<file path="src/rtl/reg4_8_if.sv">
// Register-bank port bundle: two combinational read ports and one write port.
// The master side (datapath control) drives indices, write data and enable.
// The slave side (the register bank) returns the read data.
interface reg4_8_if #(
  parameter int WIDTH     = 8,
  parameter int ADDR_BITS = 2
);

  logic [ADDR_BITS-1:0] N1;
  logic [WIDTH-1:0]     Q1;
  logic [ADDR_BITS-1:0] N2;
  logic [WIDTH-1:0]     Q2;
  logic [ADDR_BITS-1:0] ND;
  logic [WIDTH-1:0]     DI;
  logic                 REG_WE;

  modport master (
    output N1, N2, ND, DI, REG_WE,
    input  Q1, Q2
  );

  modport slave (
    input  N1, N2, ND, DI, REG_WE,
    output Q1, Q2
  );

endinterface

</file>
<file path="src/rtl/reg4_8.sv">
// Architectural register bank: 2**ADDR_BITS entries of WIDTH bits.
// Two independent combinational read ports feed the ALU operands.
// One synchronous write port takes the writeback result.
// There is no write-to-read bypass: a read of the register being written
// returns the old value until the clock edge commits the new one.
// Every entry is writable; entry 0 is not hard-wired to zero.
module reg4_8 #(
  parameter int WIDTH     = 8,
  parameter int ADDR_BITS = 2
) (
  input  logic     Clock,
  input  logic     Reset,
  reg4_8_if.slave  bus
);

  localparam int DEPTH = 2 ** ADDR_BITS;

  logic [WIDTH-1:0] regs_q [DEPTH];
  logic [WIDTH-1:0] regs_d [DEPTH];

  // Next-state of the bank: hold every entry, then overlay the single writeback.
  always_comb begin
    regs_d = regs_q;
    if (bus.REG_WE) begin
      regs_d[bus.ND] = bus.DI;
    end
  end

  // Commit on the rising edge; a synchronous reset clears the bank and wins over a write.
  always_ff @(posedge Clock) begin
    if (Reset) begin
      for (int i = 0; i < DEPTH; i++) begin
        regs_q[i] <= '0;
      end
    end else begin
      regs_q <= regs_d;
    end
  end

  assign bus.Q1 = regs_q[bus.N1];
  assign bus.Q2 = regs_q[bus.N2];

endmodule

</file>
<file path="src/flat_wrapper.sv">
// flat-port wrapper written by rule: the top's interface ports become plain ports
module reg4_8_flat 
#(
  parameter int WIDTH     = 8,
  parameter int ADDR_BITS = 2
)
  (Clock, Reset, bus_N1, bus_N2, bus_ND, bus_DI, bus_REG_WE, bus_Q1, bus_Q2);
  reg4_8_if #(.WIDTH(WIDTH), .ADDR_BITS(ADDR_BITS)) bus_i ();
  input  logic Clock;
  input  logic Reset;
  input wire logic [$bits(bus_i.N1)-1:0] bus_N1;
  input wire logic [$bits(bus_i.N2)-1:0] bus_N2;
  input wire logic [$bits(bus_i.ND)-1:0] bus_ND;
  input wire logic [$bits(bus_i.DI)-1:0] bus_DI;
  input wire logic [$bits(bus_i.REG_WE)-1:0] bus_REG_WE;
  output wire logic [$bits(bus_i.Q1)-1:0] bus_Q1;
  output wire logic [$bits(bus_i.Q2)-1:0] bus_Q2;
  assign bus_i.N1 = bus_N1;
  assign bus_i.N2 = bus_N2;
  assign bus_i.ND = bus_ND;
  assign bus_i.DI = bus_DI;
  assign bus_i.REG_WE = bus_REG_WE;
  assign bus_Q1 = bus_i.Q1;
  assign bus_Q2 = bus_i.Q2;
  reg4_8 #(.WIDTH(WIDTH), .ADDR_BITS(ADDR_BITS)) u_core (.Clock(Clock), .Reset(Reset), .bus(bus_i));
endmodule
</file>
<file path="config.mk">
export PLATFORM = ihp-sg13g2
export DESIGN_NAME = reg4_8_flat
export DESIGN_NICKNAME = d
export VERILOG_FILES = /design/src/rtl/reg4_8_if.sv /design/src/rtl/reg4_8.sv /design/src/flat_wrapper.sv
export SDC_FILE = /design/constraint.sdc
export NUM_CORES = 1
export LEC_CHECK = 0
export BUFFER_PORTS_ARGS = -buffer_cell sg13g2_buf_2
export CAP_MARGIN = 25
export CELL_PAD_IN_SITES_DETAIL_PLACEMENT = 1
export CELL_PAD_IN_SITES_GLOBAL_PLACEMENT = 2
export CORE_ASPECT_RATIO = 0.9
export CORE_MARGIN = 18
export CORE_UTILIZATION = 37
export CTS_CLUSTER_SIZE = 5
export DETAILED_ROUTE_END_ITERATION = 16
export GPL_ROUTABILITY_DRIVEN = 1
export GPL_TIMING_DRIVEN = 0
export MAX_ROUTING_LAYER = Metal4
export PLACE_DENSITY_LB_ADDON = 0.1
export REMOVE_ABC_BUFFERS = 1
export SKIP_LAST_GASP = 1
export SYNTH_ARGS = -nofsm -noshare
export SYNTH_HDL_FRONTEND = slang
export SYNTH_SLANG_ARGS = --single-unit
</file>
<file path="constraint.sdc">
create_clock -name Clock -period 0.8 [get_ports Clock]
set_input_delay 0.16 -clock Clock [delete_from_list [all_inputs] [get_ports Clock]]
set_output_delay 0.16 -clock Clock [all_outputs]
set_load 0.005 [all_outputs]
</file>
# Word-level counts from Yosys, hierarchy flattened
# Cells that the tools add are included.
# W data, S select, Z words.
[op_classes]
n_lt_le_gt_ge = 4
n_mux = 9
n_bitwise = 3
n_reduce_logical = 1
[ops]
columns = ["cell", "n"]
rows = [
  ["$mux W8", 5],
  ["$bmux W8 S2", 2],
  ["$bwmux W32", 1],
  ["$demux W8 S2", 1],
  ["$ge A3 B3 Y1 const B", 3],
  ["$not A2 Y3", 3],
  ["$lt A3 B1 Y1 const B", 1],
  ["$logic_and A1 B1 Y1", 1],
]
[word_totals]
ff_bits = 32
input_bits = 17
output_inout_bits = 16
elab_cells = 21

# Longest topological paths before layout
# Gate-level depths: netlist of run 1.
[logic_depth]
depth_word = 6
mapped_depth = 5
mapped_depth_nobuf = 3

# Least setup slack after synthesis of run 1
# OpenSTA, ideal clock, no wires.
[synth_path]
path_type = "in2out"
startpoint = "input port bus_N1[1]"
endpoint = "output port bus_Q1[7]"
arrival_ns = 0.525
t_required_ns = 0.640
slack_ns = 0.115
stages = 2
path_buffers = 1
path_cell_list = "buf_2 -> mux4_1"
[synth_via]
elab_chain_len = 4
[synth_lines]
columns = ["item", "line", "source"]
rows = [
  ["start: declaration", "flat_wrapper.sv:11", "input wire logic [$bits(bus_i.N1)-1:0] bus_N1;"],
  ["$not A2 Y3 (not written as such)", "reg4_8.sv:40", "assign bus.Q1 = regs_q[bus.N1];"],
  ["$bmux W8 S2", "reg4_8.sv:40", ""],
  ["$mux W8 (not written as such) (2 in a row)", "reg4_8.sv:40", ""],
  ["end: declaration", "flat_wrapper.sv:16", "output wire logic [$bits(bus_i.Q1)-1:0] bus_Q1;"],
]
# No other way between the ends. The select of a mux whose other input is x is not followed.

# Final worst setup path of run 1
[layout_path]
startpoint = "register u_core.regs_q[23] (netlist bit)"
endpoint = "output port bus_Q1[7]"
[layout_via]
elab_chain_len = 3
[layout_lines]
columns = ["item", "line", "source"]
rows = [
  ["start: declaration", "reg4_8.sv:18", "logic [WIDTH-1:0] regs_q [DEPTH];"],
  ["start signal: assignment", "reg4_8.sv:36", "regs_q <= regs_d;"],
  ["$bmux W8 S2", "reg4_8.sv:40", ""],
  ["$mux W8 (not written as such) (2 in a row)", "reg4_8.sv:40", ""],
]
# No other way between the ends. The select of a mux whose other input is x is not followed.

==> results.md, run 1 <==
* Outcome: finished with violations
* Failing checks: negative setup slack
* Max VDD drop at slightly above 9 mV
* Critical path arrival at 0.71 ns
* TNS Setup at -0.743 ns
* Largest net degree at the start of global routing at 9
* Multi-input logic area at 1570 sq um
* Sequential area share after synthesis at 0.461
* CTS H-tree lvls at 3
* Vias in the first global route at around 1,600
* CTS max path bufs at 2
* Clock Sinks at 32
* Unique masters post-synth at 16
* Cell family with the largest share of critical-path delay: multiplexers
* Post-placement setup slack at -0.413 ns
* Starting Density at 0.388
* Slew @ Worst Pin at 0.224 ns
* Detailed-router iteration count before antenna repair at 4
* Crit end category: output port
* Reg-to-reg endpoint: u_core.regs_q[10]$_SDFFE_PP0P_
* FF+latch area at 1610 sq um
* # setup viols final at 16
* CTS root buffer: buf_4
* Core ar. at 8760 sq um
* Slowest library cell on the worst path: mux4_1
* Worst-path cell chain: mux4_1 > buf_2
* Pleak at slightly below 0.3 uW
* Vias/cell at 5.98
* Synth-to-layout area growth at 18.4%
* Clk slew on worst S/H paths at 0.04 ns
* TAP cells at 0
* Fmax achieved at ~1.2 GHz
* R2r startpoint: u_core.regs_q[10]$_SDFFE_PP0P_
* DP Wirelength at ~5300 microns
* PortBufs at 32
* Share of layout cells above drive strength 1 at 0.339
* Max-Cap Viols at 0
* Worst Path Class, Setup: flop to output port
* Final Util at 0.460
* Commonest cells after routing, fill and taps aside: 36 x buf_2, 32 x tiehi, 26 x nand3b_1, 24 x o21ai_1, 22 x dfrbpq_2
* Max FO, Critical Path at 3
* Tmin final at 0.869 ns
* IO Pins at 33
* Worst-Skew Late Latency at approximately 0.22 ns
* Hold WS at 0.136 ns
* Fin. Hold Viols at 0
* CP bufs+invs at 1
* Power density cells at 853 nW/um^2
* DRC viols at 0
* Drt total wl at 7170 microns
* Unrepaired setup endpoints after global routing: true
* GRT Overall Usage at 0.0842
* Initial drt markers at 49
* Worst setup path startpoint: u_core.regs_q[23]$_SDFFE_PP0P_
* Total CTS buffers at 9
* Yosys warning total at 1
* Max_slew headroom at 0.911
* Die Height at 127 microns
* Critical Path Stages at 2
* CP Capture Point: bus_Q1[7]
* Fin. max-slew vios at 0
* Cells after synthesis at 150
* #FFs+latches synth at 32
* Final #Nets at about 250
* Pins over their fanout limit at 0
* Rows at 23
* Worst R2R Setup Slack at between 0.2 and 0.25 ns
* Tcrit/Tclk final at 1.09
* Synthesized area per cell at about 23 sq um
* Mapped cell area at 3400 sq um
* Via count at 1,358
* Max reg flops at 32
* Post-Layout Cell Count at 227
* CP max stage delay at roughly 0.21 ns
* First-pass GRT wire length at approximately 11,000 microns
* Initial antenna violation count at 0
* Worst Hold Class: input port to flop
* Most common cell after layout, fill and taps aside: buf_2
* # hold bufs at CTS at 0
* Skew final at 0 ns
* Horiz. Die Dim at between 100 and 150 microns
* Regs by FF count: u_core.regs_q x32
* Fill cells at roughly 580
* Post-route ant nets at 0
* Startpoint Class: flop
* Most flop-heavy register: u_core.regs_q
* Placed Cells at between 200 and 250
* DIE AREA at 17,400 sq um
* Post-route setup slack at -0.0691 ns
* Gpl congestion at 0.615
* Worst Path Required at 0.64 ns
* Register-to-Register Path Depth at 3
* WL per Instance at 31.6 microns
* Number of diodes at 0
* CTS tree: built
* GRT Residual Overflow at 0
## logic make-up after synthesis
logic type	after synthesis	synth area share
other	1	0.00213
buffers and inverters	16	0.0800
AOI/OAI and AO/OA	24	0.0640
DFF	32	0.461
and+or+nand+nor	53	0.172
muxes	24	0.222
## worst register-to-register path, stage delays in order (launching register included)
cell      delay, ns
dfrbpq_2       0.20
buf_1          0.08
nand3b_1       0.10
o21ai_1        0.05
## per-stage QoR
stage	power [uW]	area (sq um)
floorplan	2470	3360
finish	3440	4030
detailed placement	2640	3740
global placement	2610	3650
global route	3570	4030
CTS	3450	4000
## how the worst min path moves through the flow
stage / startpoint / end / slack [ns] / depth (start not counted)
3_5_place_dp: u_core.regs_q[1]$_SDFFE_PP0P_ / u_core.regs_q[1]$_SDFFE_PP0P_ / 0.30 / 2
2_1_floorplan: u_core.regs_q[15]$_SDFFE_PP0P_ / u_core.regs_q[15]$_SDFFE_PP0P_ / 0.28 / 2
4_1_cts: bus_DI[2] / u_core.regs_q[10]$_SDFFE_PP0P_ / 0.15 / 3
5_1_grt: bus_DI[3] / u_core.regs_q[11]$_SDFFE_PP0P_ / 0.12 / 3
6_report: bus_DI[3] / u_core.regs_q[11]$_SDFFE_PP0P_ / 0.14 / 3
3_3_place_gp: u_core.regs_q[15]$_SDFFE_PP0P_ / u_core.regs_q[15]$_SDFFE_PP0P_ / 0.30 / 2
## timing repair
item / in CTS / in global routing
setup buffers: 8 / 0
gates resized for setup: 31 / 9
endpoints found under the setup margin: 36 / 26
pin swaps: 0 / 1
gates cloned: 0 / 0
## cell usage after synthesis
| cell type | n | area (sq um) |
|---|---|---|
| buf_1 | 2 | 14.5 |
| buf_16 | 1 | 45.4 |
| buf_2 | 4 | 36.3 |
| buf_4 | 4 | 58.1 |
| buf_8 | 5 | 118 |
| dfrbpq_1 | 32 | 1570 |
| mux2_1 | 8 | 145 |
| mux4_1 | 16 | 610 |
| nand2b_1 | 8 | 72.6 |
| nand2b_2 | 1 | 14.5 |
| nand3_1 | 1 | 9.07 |
| nand3b_1 | 26 | 330 |
| nor2b_1 | 16 | 145 |
| nor2b_2 | 1 | 12.7 |
| o21ai_1 | 24 | 218 |
| tiehi | 1 | 7.26 |
## report_power, final
part / internal, uW / switching [uW]
sequential: 2240 / 24.1
clock: 411 / 387
combinational: 219 / 159
total: 2870 / 569
## cell type report
type,count,share of cell area
Tie cell,32,0.0576
Sequential cell,32,0.399
Clock buffer,9,0.0324
Multi-Input combinational cell,101,0.389
Timing Repair Buffer,53,0.122
## layer usage
| metal | part of all wire | routed length, microns | GRT usage | vias up |
|---|---|---|---|---|
| Metal1 | - | - | - | 716 |
| Metal2 | 0.55 | 3940 | 0.156 | 632 |
| Metal3 | 0.45 | 3200 | 0.0929 | 10 |
| Metal4 | 0.0043 | 31 | 0 | 0 |
| Metal5 | 0 | 0 | - | - |
Power figures use the tool's default switching activity.
==> inputs of run 2 (changes only) <==
ABC_AREA = 1   (was not set)
CORE_UTILIZATION = 31   (was 37)
==> run 2 against run 1 <==
  * Highest routed layer unchanged
  * Cell count rose by 73%
  * The run still ends with negative setup slack unresolved
  * Non-clock buffer count rose by 28
  * Critical path depth rose by 1
  * Synthesized cell count rose by 91%
  * Cell area rose by 30%
  * Clock-buffer cell count did not move
  * Global-route usage rose by 0.95 points
  * Worst hold slack got worse by 0.0080 ns
  * Die area rose by 19%
  * Worst setup slack got worse by 0.014 ns
  * Combinational power rose by 61%
==> results.md, run 2 <==
* Pleak at 0.370 uW (+25%)
* Mapped cell area at 3620 sq um (+6.4%)
* Post-Layout Cell Count at 392 (+73%)
* IO Pins at 33 (unchanged)
* Vias in the first global route at 2,183 (+37%)
* Max FO, Critical Path at 3 (unchanged)
* DR WL Metal3 at 4580 microns (+43%)
* Count leader, synth: nand2_1
* CTS max path bufs at 2 (unchanged)
* Gpl congestion at 0.594 (-3.4%)
* Predominant post-synthesis flop cell: dfrbpq_1
* Placed Cells at 357 (+70%)
* Post-route setup slack at -0.0836 ns (-0.0145 ns)
* GRT Overall Usage at 0.0937 (+0.00950)
* Metal4 wire length at 109 microns (+250%)
* Worst-Skew Late Latency at 0.22 ns (about the same)
* Slowest library cell on the worst path: dfrbpq_2
* CTS root buffer: buf_4
* Die Height at 139 microns (+9.1%)
* Detailed-router iteration count before antenna repair at 4 (unchanged)
* Total CTS buffers at 9 (unchanged)
* WL Metal2 at 5550 microns (+41%)
* Worst Hold Class: input port to flop
* Unrepaired setup endpoints after global routing: true
* Critical path arrival at 0.72 ns (about the same)
* Unique masters post-synth at 18 (+2)
* Commonest cells in the netlist: 81 x nand2_1, 48 x nor2_1, 32 x a21oi_1, 32 x dfrbpq_1, 21 x inv_1
* Most flop-heavy register: u_core.regs_q
* Commonest cells after routing, fill and taps aside: 56 x nand2_1, 48 x nor2_1, 38 x buf_2, 32 x tiehi, 30 x dfrbpq_2
* Worst Path Class, Setup: flop to output port
* Skew final at 0 ns (unchanged)
* Placed instance area at 4140 sq um (+11%)
* Cells after synthesis at 287 (+91%)
* Fmax achieved at 1.13 GHz (-1.6%)
* CTS H-tree lvls at 3 (unchanged)
* Most common cell after layout, fill and taps aside: nand2_1
* Regs by FF count: u_core.regs_q x32
* Failing checks: negative setup slack
* Fin. Hold Viols at 0 (unchanged)
* Core ar. at 11,100 sq um (+27%)
* Via count at 2,050 (+51%)
* Yosys warning total at 1 (unchanged)
* Fin. max-slew vios at 0 (unchanged)
* Post-route ant nets at 0 (unchanged)
* DRC viols at 0 (unchanged)
* Initial antenna violation count at 0 (unchanged)
* Largest area contributor in the netlist: dfrbpq_1
* DP Wirelength at 7170 microns (+35%)
* Sequential area share after synthesis at 0.433 (-0.0276)
* Max reg flops at 32 (unchanged)
* Number of diodes at 0 (unchanged)
* Starting Density at 0.325 (-0.0631)
* TNS Setup at -0.808 ns (-0.0649 ns)
* WL per Instance at 26.1 microns (-17%)
* Synth-to-layout area growth at 44.5%
* Area contributors post-synth: dfrbpq_1 43%, nand2_1 16%, nor2_1 9.6%, a21oi_1 8.0%, a22oi_1 4.8%
* Outcome: finished with violations
* Power density cells at 722 nW/um^2 (-15%)
* First-pass GRT wire length at 15,200 microns (+36%)
* Horiz. Die Dim at 150 microns (+9.4%)
* Tmin final at 0.884 ns (+0.0145 ns)
* CTS tree: built
* Total power draw at 3780 uW (+9.9%)
* Startpoint Class: flop
* Initial drt markers at 117 (+140%)
* Rows at 26 (+13%)
* TAP cells at 0 (unchanged)
* Max_slew headroom at 0.930 (+0.0187)
* DIE AREA at 20,800 sq um (+19%)
* Max VDD drop at 18.6 mV (+110%)
* Worst Path Required at 0.64 ns (about the same)
* Clk slew on worst S/H paths at 0.04 ns (about the same)
* Slew @ Worst Pin at 0.177 ns (-0.0468 ns)
* Clock Sinks at 32 (unchanged)
* PortBufs at 32 (unchanged)
* CP max stage delay at 0.20 ns (about the same)
* Worst-path cell chain: a21oi_1 > a22oi_1 > buf_2
* Crit end category: output port
* Synthesized area per cell at 12.6 sq um (-44%)
* Vias/cell at 5.23 (-13%)
* Post-layout instance area at 5230 sq um (+30%)
* GRT Residual Overflow at 0 (unchanged)
* #FFs+latches synth at 32 (unchanged)
* Max-Cap Viols at 0 (unchanged)
* Share of layout cells above drive strength 1 at 0.393 (+0.0537)
* Largest net degree at the start of global routing at 9 (unchanged)
* # setup viols final at 16 (unchanged)
* Share of the synthesized area in the top cell type at 0.433 (-0.0276)
* Tcrit/Tclk final at 1.10 (+0.0181)
* Drt total wl at 10,200 microns (+43%)
* Cell family with the largest share of critical-path delay: flip-flops
* Final #Nets at 411 (+67%)
* CP bufs+invs at 1 (unchanged)
* Pins over their fanout limit at 0 (unchanged)
[run 2: cell types whose count changed in the layout (fill, tap and decap cells not counted), moves of 13 or more]
| cell | before | now |
|---|---|---|
| nor2_1 | 0 | 48 |
| inv_1 | 0 | 19 |
| nand2_2 | 0 | 26 |
| mux4_1 | 16 | 0 |
| buf_1 | 11 | 24 |
| nand3b_1 | 26 | 0 |
| o21ai_1 | 24 | 0 |
| a21oi_2 | 0 | 25 |
| a22oi_1 | 0 | 16 |
| nand2_1 | 0 | 56 |
[run 2: worst register-to-register path, stage by stage, from the launching register on]
cell      delay (ns)
dfrbpq_2        0.20
buf_1           0.07
nand2b_1        0.07
nand2_1         0.05
nor2_1          0.05
[run 2: worst paths after layout]
check / startpoint / endpoint / slack (ns) / cells after the start
min reg2reg: u_core.regs_q[10]$_SDFFE_PP0P_ / u_core.regs_q[10]$_SDFFE_PP0P_ / 0.34 / 2
max: u_core.regs_q[16]$_SDFFE_PP0P_ / bus_Q1[0] / -0.08 / 3
min: bus_DI[1] / u_core.regs_q[17]$_SDFFE_PP0P_ / 0.13 / 3
max reg2reg: u_core.regs_q[5]$_SDFFE_PP0P_ / u_core.regs_q[5]$_SDFFE_PP0P_ / 0.24 / 4
[run 2: through the flow]
stage / hold WS, ns / worst slack [ns] / util
final: 0.128 / -0.0836 / 0.470
after global routing: 0.107 / -0.137 / 0.470
after CTS: 0.119 / -0.165 / 0.439
after detailed placement: 0.320 / -0.870 / 0.372
after global placement: 0.315 / -0.516 / 0.357
after floorplan: 0.278 / -0.0179 / -
[run 2: logic make-up after synthesis]
family / Yosys count / synth area share
AO/OA/AOI/OAI: 48 / 0.128
buffers and inverters: 40 / 0.0842
flip-flops: 32 / 0.433
other: 1 / 0.00200
AND/OR/NAND/NOR: 166 / 0.353
[run 2: power by group]
group,internal [uW],switching [uW]
Sequential,2280,50.4
Clock,412,425
Combinational,299,312
Total,2990,787
[run 2: final cells by class]
class / count / area [sq um]
Clock buffer: 9 / 131
Fill cell: 797 / 5900
Inverter: 24 / 172
Multi-Input combinational cell: 214 / 1970
Sequential cell: 32 / 1620
Tie cell: 32 / 232
Timing Repair Buffer: 81 / 1110
[run 2: routing by layer]
| metal | up-vias | track usage | share of wire |
|---|---|---|---|
| Metal4 | 0 | 0 | 0.011 |
| Metal2 | 911 | 0.159 | 0.54 |
| Metal3 | 24 | 0.117 | 0.45 |
| Metal5 | - | - | 0 |
| Metal1 | 1115 | - | - |
[run 2: timing repair]
item / 4_1_cts / 5_1_grt
gates resized for setup: 69 / 81
setup buffers: 16 / 12
pin swaps: 16 / 17
hold buffers: 0 / 0
endpoints found under the setup margin: 38 / 35
==> inputs of run 3 (changes only) <==
--- a/config.mk
+++ b/config.mk
@@ -21,5 +21,4 @@
 export PLACE_DENSITY_LB_ADDON = 0.1
 export REMOVE_ABC_BUFFERS = 1
-export SKIP_LAST_GASP = 1
 export SYNTH_ARGS = -nofsm -noshare
 export SYNTH_HDL_FRONTEND = slang
==> constraint.sdc (replaced) <==
create_clock -name Clock -period 0.8 [get_ports Clock]
set_input_delay 0.16 -clock Clock [delete_from_list [all_inputs] [get_ports Clock]]
set_output_delay 0.16 -clock Clock [all_outputs]
set_load 0.1 [all_outputs]
==> run 3 against run 2 <==
  * The run still ends with negative setup slack unresolved
  * Worst hold slack better by 0.0031 ns
  * Power grew 7.6%
  * Register-to-register slack hardly changed
  * Core utilization is 1.1 points higher
  * Critical path type is now input port to output port
  * Largest cell class unchanged
==> results.md, run 3 (same netlist as run 2, synthesis figures left out) <==
* Clock power share at 0.205 (-0.016)
* Metal4 wire length at 71 microns (-35%)
* IO Pins at 33 (unchanged)
* Post-route setup slack at -0.225 ns (-0.142 ns)
* First-pass GRT wire length at 15,200 microns (+0.47%)
* Grt Metal4 use at 0 (unchanged)
* Startpoint Class: input port
* Clk slew on worst S/H paths at 0.04 ns (about the same)
* Vias/cell at 5.25 (+0.34%)
* Cell Int Power at 3070 uW (+2.5%)
* Worst-Skew Late Latency at 0.22 ns (about the same)
* Initial drt markers at 57 (-51%)
* Skew final at 0 ns (unchanged)
* Via count at 2,036 (-0.68%)
* Final #Nets at 407 (-0.97%)
* # setup viols final at 16 (unchanged)
* Max FO, Critical Path at 8 (+5)
* Cell count of the worst hold path at 3 (unchanged)
* Outcome: finished with violations
* Worst Hold Class: input port to flop
* Most common cell after layout, fill and taps aside: nand2_1
* Slowest library cell on the worst path: buf_8
* # hold bufs at CTS at 0 (unchanged)
* Fin. max-slew vios at 0 (unchanged)
* CP max stage delay at 0.15 ns (-0.05 ns)
* Total CTS buffers at 9 (unchanged)
* Final Util at 0.481 (+0.0111)
* Starting Density at 0.325 (unchanged)
* Slew @ Worst Pin at 0.238 ns (+0.0614 ns)
* Routing usage on Metal3 at 0.115 (-0.00138)
* DR WL Metal3 at 4570 microns (-0.33%)
* Crit path top cell by count: buf_16
* GRT Overall Usage at 0.0940 (+0.000266)
* GRT Max-Usage Layer: Metal2
* Fin. Hold Viols at 0 (unchanged)
* TAP cells at 0 (unchanged)
* Switching Fraction at 0.246 (+0.0373)
* Switching power at 999 uW (+27%)
* Worst Path Class, Setup: input port to output port
* WL Metal2 at 5480 microns (-1.4%)
* Worst-path cell chain: buf_16 > buf_16 > buf_16 > inv_8 > buf_16 > buf_16 > nand2_2 > a22oi_1 > buf_8
* Vias in the first global route at 2,181 (-0.092%)
* Detailed-router iteration count before antenna repair at 4 (unchanged)
* PortBufs at 32 (unchanged)
* Unrepaired setup endpoints after global routing: true
* Drt total wl at 10,100 microns (-1.3%)
* Largest net degree at the start of global routing at 9 (unchanged)
* Gpl congestion at 0.594 (unchanged)
* Combinational share of power at 0.226 (+0.065)
* Commonest cells after routing, fill and taps aside: 54 x nand2_1, 48 x nor2_1, 32 x tiehi, 28 x nand2_2
* Hold WS at 0.131 ns (+0.00309 ns)
* Rows at 26 (unchanged)
* Max reg flops at 32 (unchanged)
* Placed instance area at 4140 sq um (unchanged)
* CTS root buffer: buf_4
* Fill cells at 772 (-3.1%)
* Metal2 usage at 0.161 (+0.00260)
* Tcrit/Tclk final at 1.28 (+0.177)
* CTS H-tree lvls at 3 (unchanged)
* Crit end category: output port
* Number of diodes at 0 (unchanged)
* WL per Instance at 26.1 microns (-0.24%)
* Critical path arrival at 0.87 ns (+0.15 ns)
* Failing checks: negative setup slack
* Pleak at 0.372 uW (+0.44%)
* Max_slew headroom at 0.905 (-0.0245)
* Clock Sinks at 32 (unchanged)
* CTS tree: built
* Post-route ant nets at 0 (unchanged)
* Max VDD drop at 12.9 mV (-31%)
* Synth-to-layout area growth at 47.9%
* Reg power frac at 0.569 (-0.048)
* Horiz. Die Dim at 150 microns (unchanged)
* DRC viols at 0 (unchanged)
* Post-layout instance area at 5360 sq um (+2.4%)
* Worst R2R Setup Slack at 0.24 ns (about the same)
* Tmin final at 1.03 ns (+0.142 ns)
* Initial antenna violation count at 0 (unchanged)
* Share of layout cells above drive strength 1 at 0.320 (-0.0733)
* DP Wirelength at 7170 microns (unchanged)
* Fmax achieved at 0.975 GHz (-14%)
* Most flop-heavy register: u_core.regs_q
* Regs by FF count: u_core.regs_q x32
* DIE AREA at 20,800 sq um (unchanged)
* Worst Path Required at 0.64 ns (about the same)
* Max-Cap Viols at 0 (unchanged)
* CTS max path bufs at 2 (unchanged)
* GRT Residual Overflow at 0 (unchanged)
* Core ar. at 11,100 sq um (unchanged)
* Power density cells at 759 nW/um^2 (+5.1%)
* Die Height at 139 microns (unchanged)
* Pins over their fanout limit at 0 (unchanged)
* Register-to-Register Path Depth at 4 (unchanged)
run 3: cell count changes in the layout (fill, tap and decap cells not counted), sizes merged:
cell,delta
buf,-4
run 3: repair_timing:
item	4_1_cts	5_1_grt
setup buffers	18	4
gates resized for setup	118	27
pin swaps	16	16
setup endpoints to repair	38	36
run 3: final timing paths:
kind / start / to
setup / recovery: bus_N1[0] / bus_Q1[4]
hold / removal: bus_DI[5] / u_core.regs_q[21]$_SDFFE_PP0P_
setup reg to reg: u_core.regs_q[5]$_SDFFE_PP0P_ / u_core.regs_q[5]$_SDFFE_PP0P_
hold reg to reg: u_core.regs_q[13]$_SDFFE_PP0P_ / u_core.regs_q[13]$_SDFFE_PP0P_
run 3: layout make-up:
class	count	area, sq um	share of cell area
clock buffer	9	131	0.0244
inverter	24	172	0.0322
multi-input combinational	214	1880	0.350
sequential	32	1590	0.297
tie	32	232	0.0433
timing repair buffer	77	1360	0.253
run 3: stage by stage:
step           setup TNS [ns]  std cells  setup WS (ns)  total power, uW
2_1_floorplan           -5.05        302         -0.302             2740
3_3_place_gp           -18.43        334         -0.516             2930
3_5_place_dp           -22.88        357          -1.01             2970
4_1_cts                 -3.25        384         -0.252             4040
5_1_grt                 -3.78        388         -0.271             4230
6_report                -3.10        388         -0.225             4070
run 3: metal layers:
metal	part of all wire	up-vias
Metal5	0	-
Metal4	0.0070	0
Metal3	0.45	16
Metal2	0.54	914
Metal1	-	1106
run 3: power by group through the flow:
stage	combinational (uW)	sequential, uW	clock, uW
finish	920	2310	833
global route	983	2320	926
CTS	877	2310	853
detailed placement	646	2320	0
global placement	614	2320	0
floorplan	436	2310	0
run 3: critical path: cells and delay by family:
family	cells	cell delay, ns
compound gates	1	0.14
buf+inv	7	0.52
simple gates	1	0.04
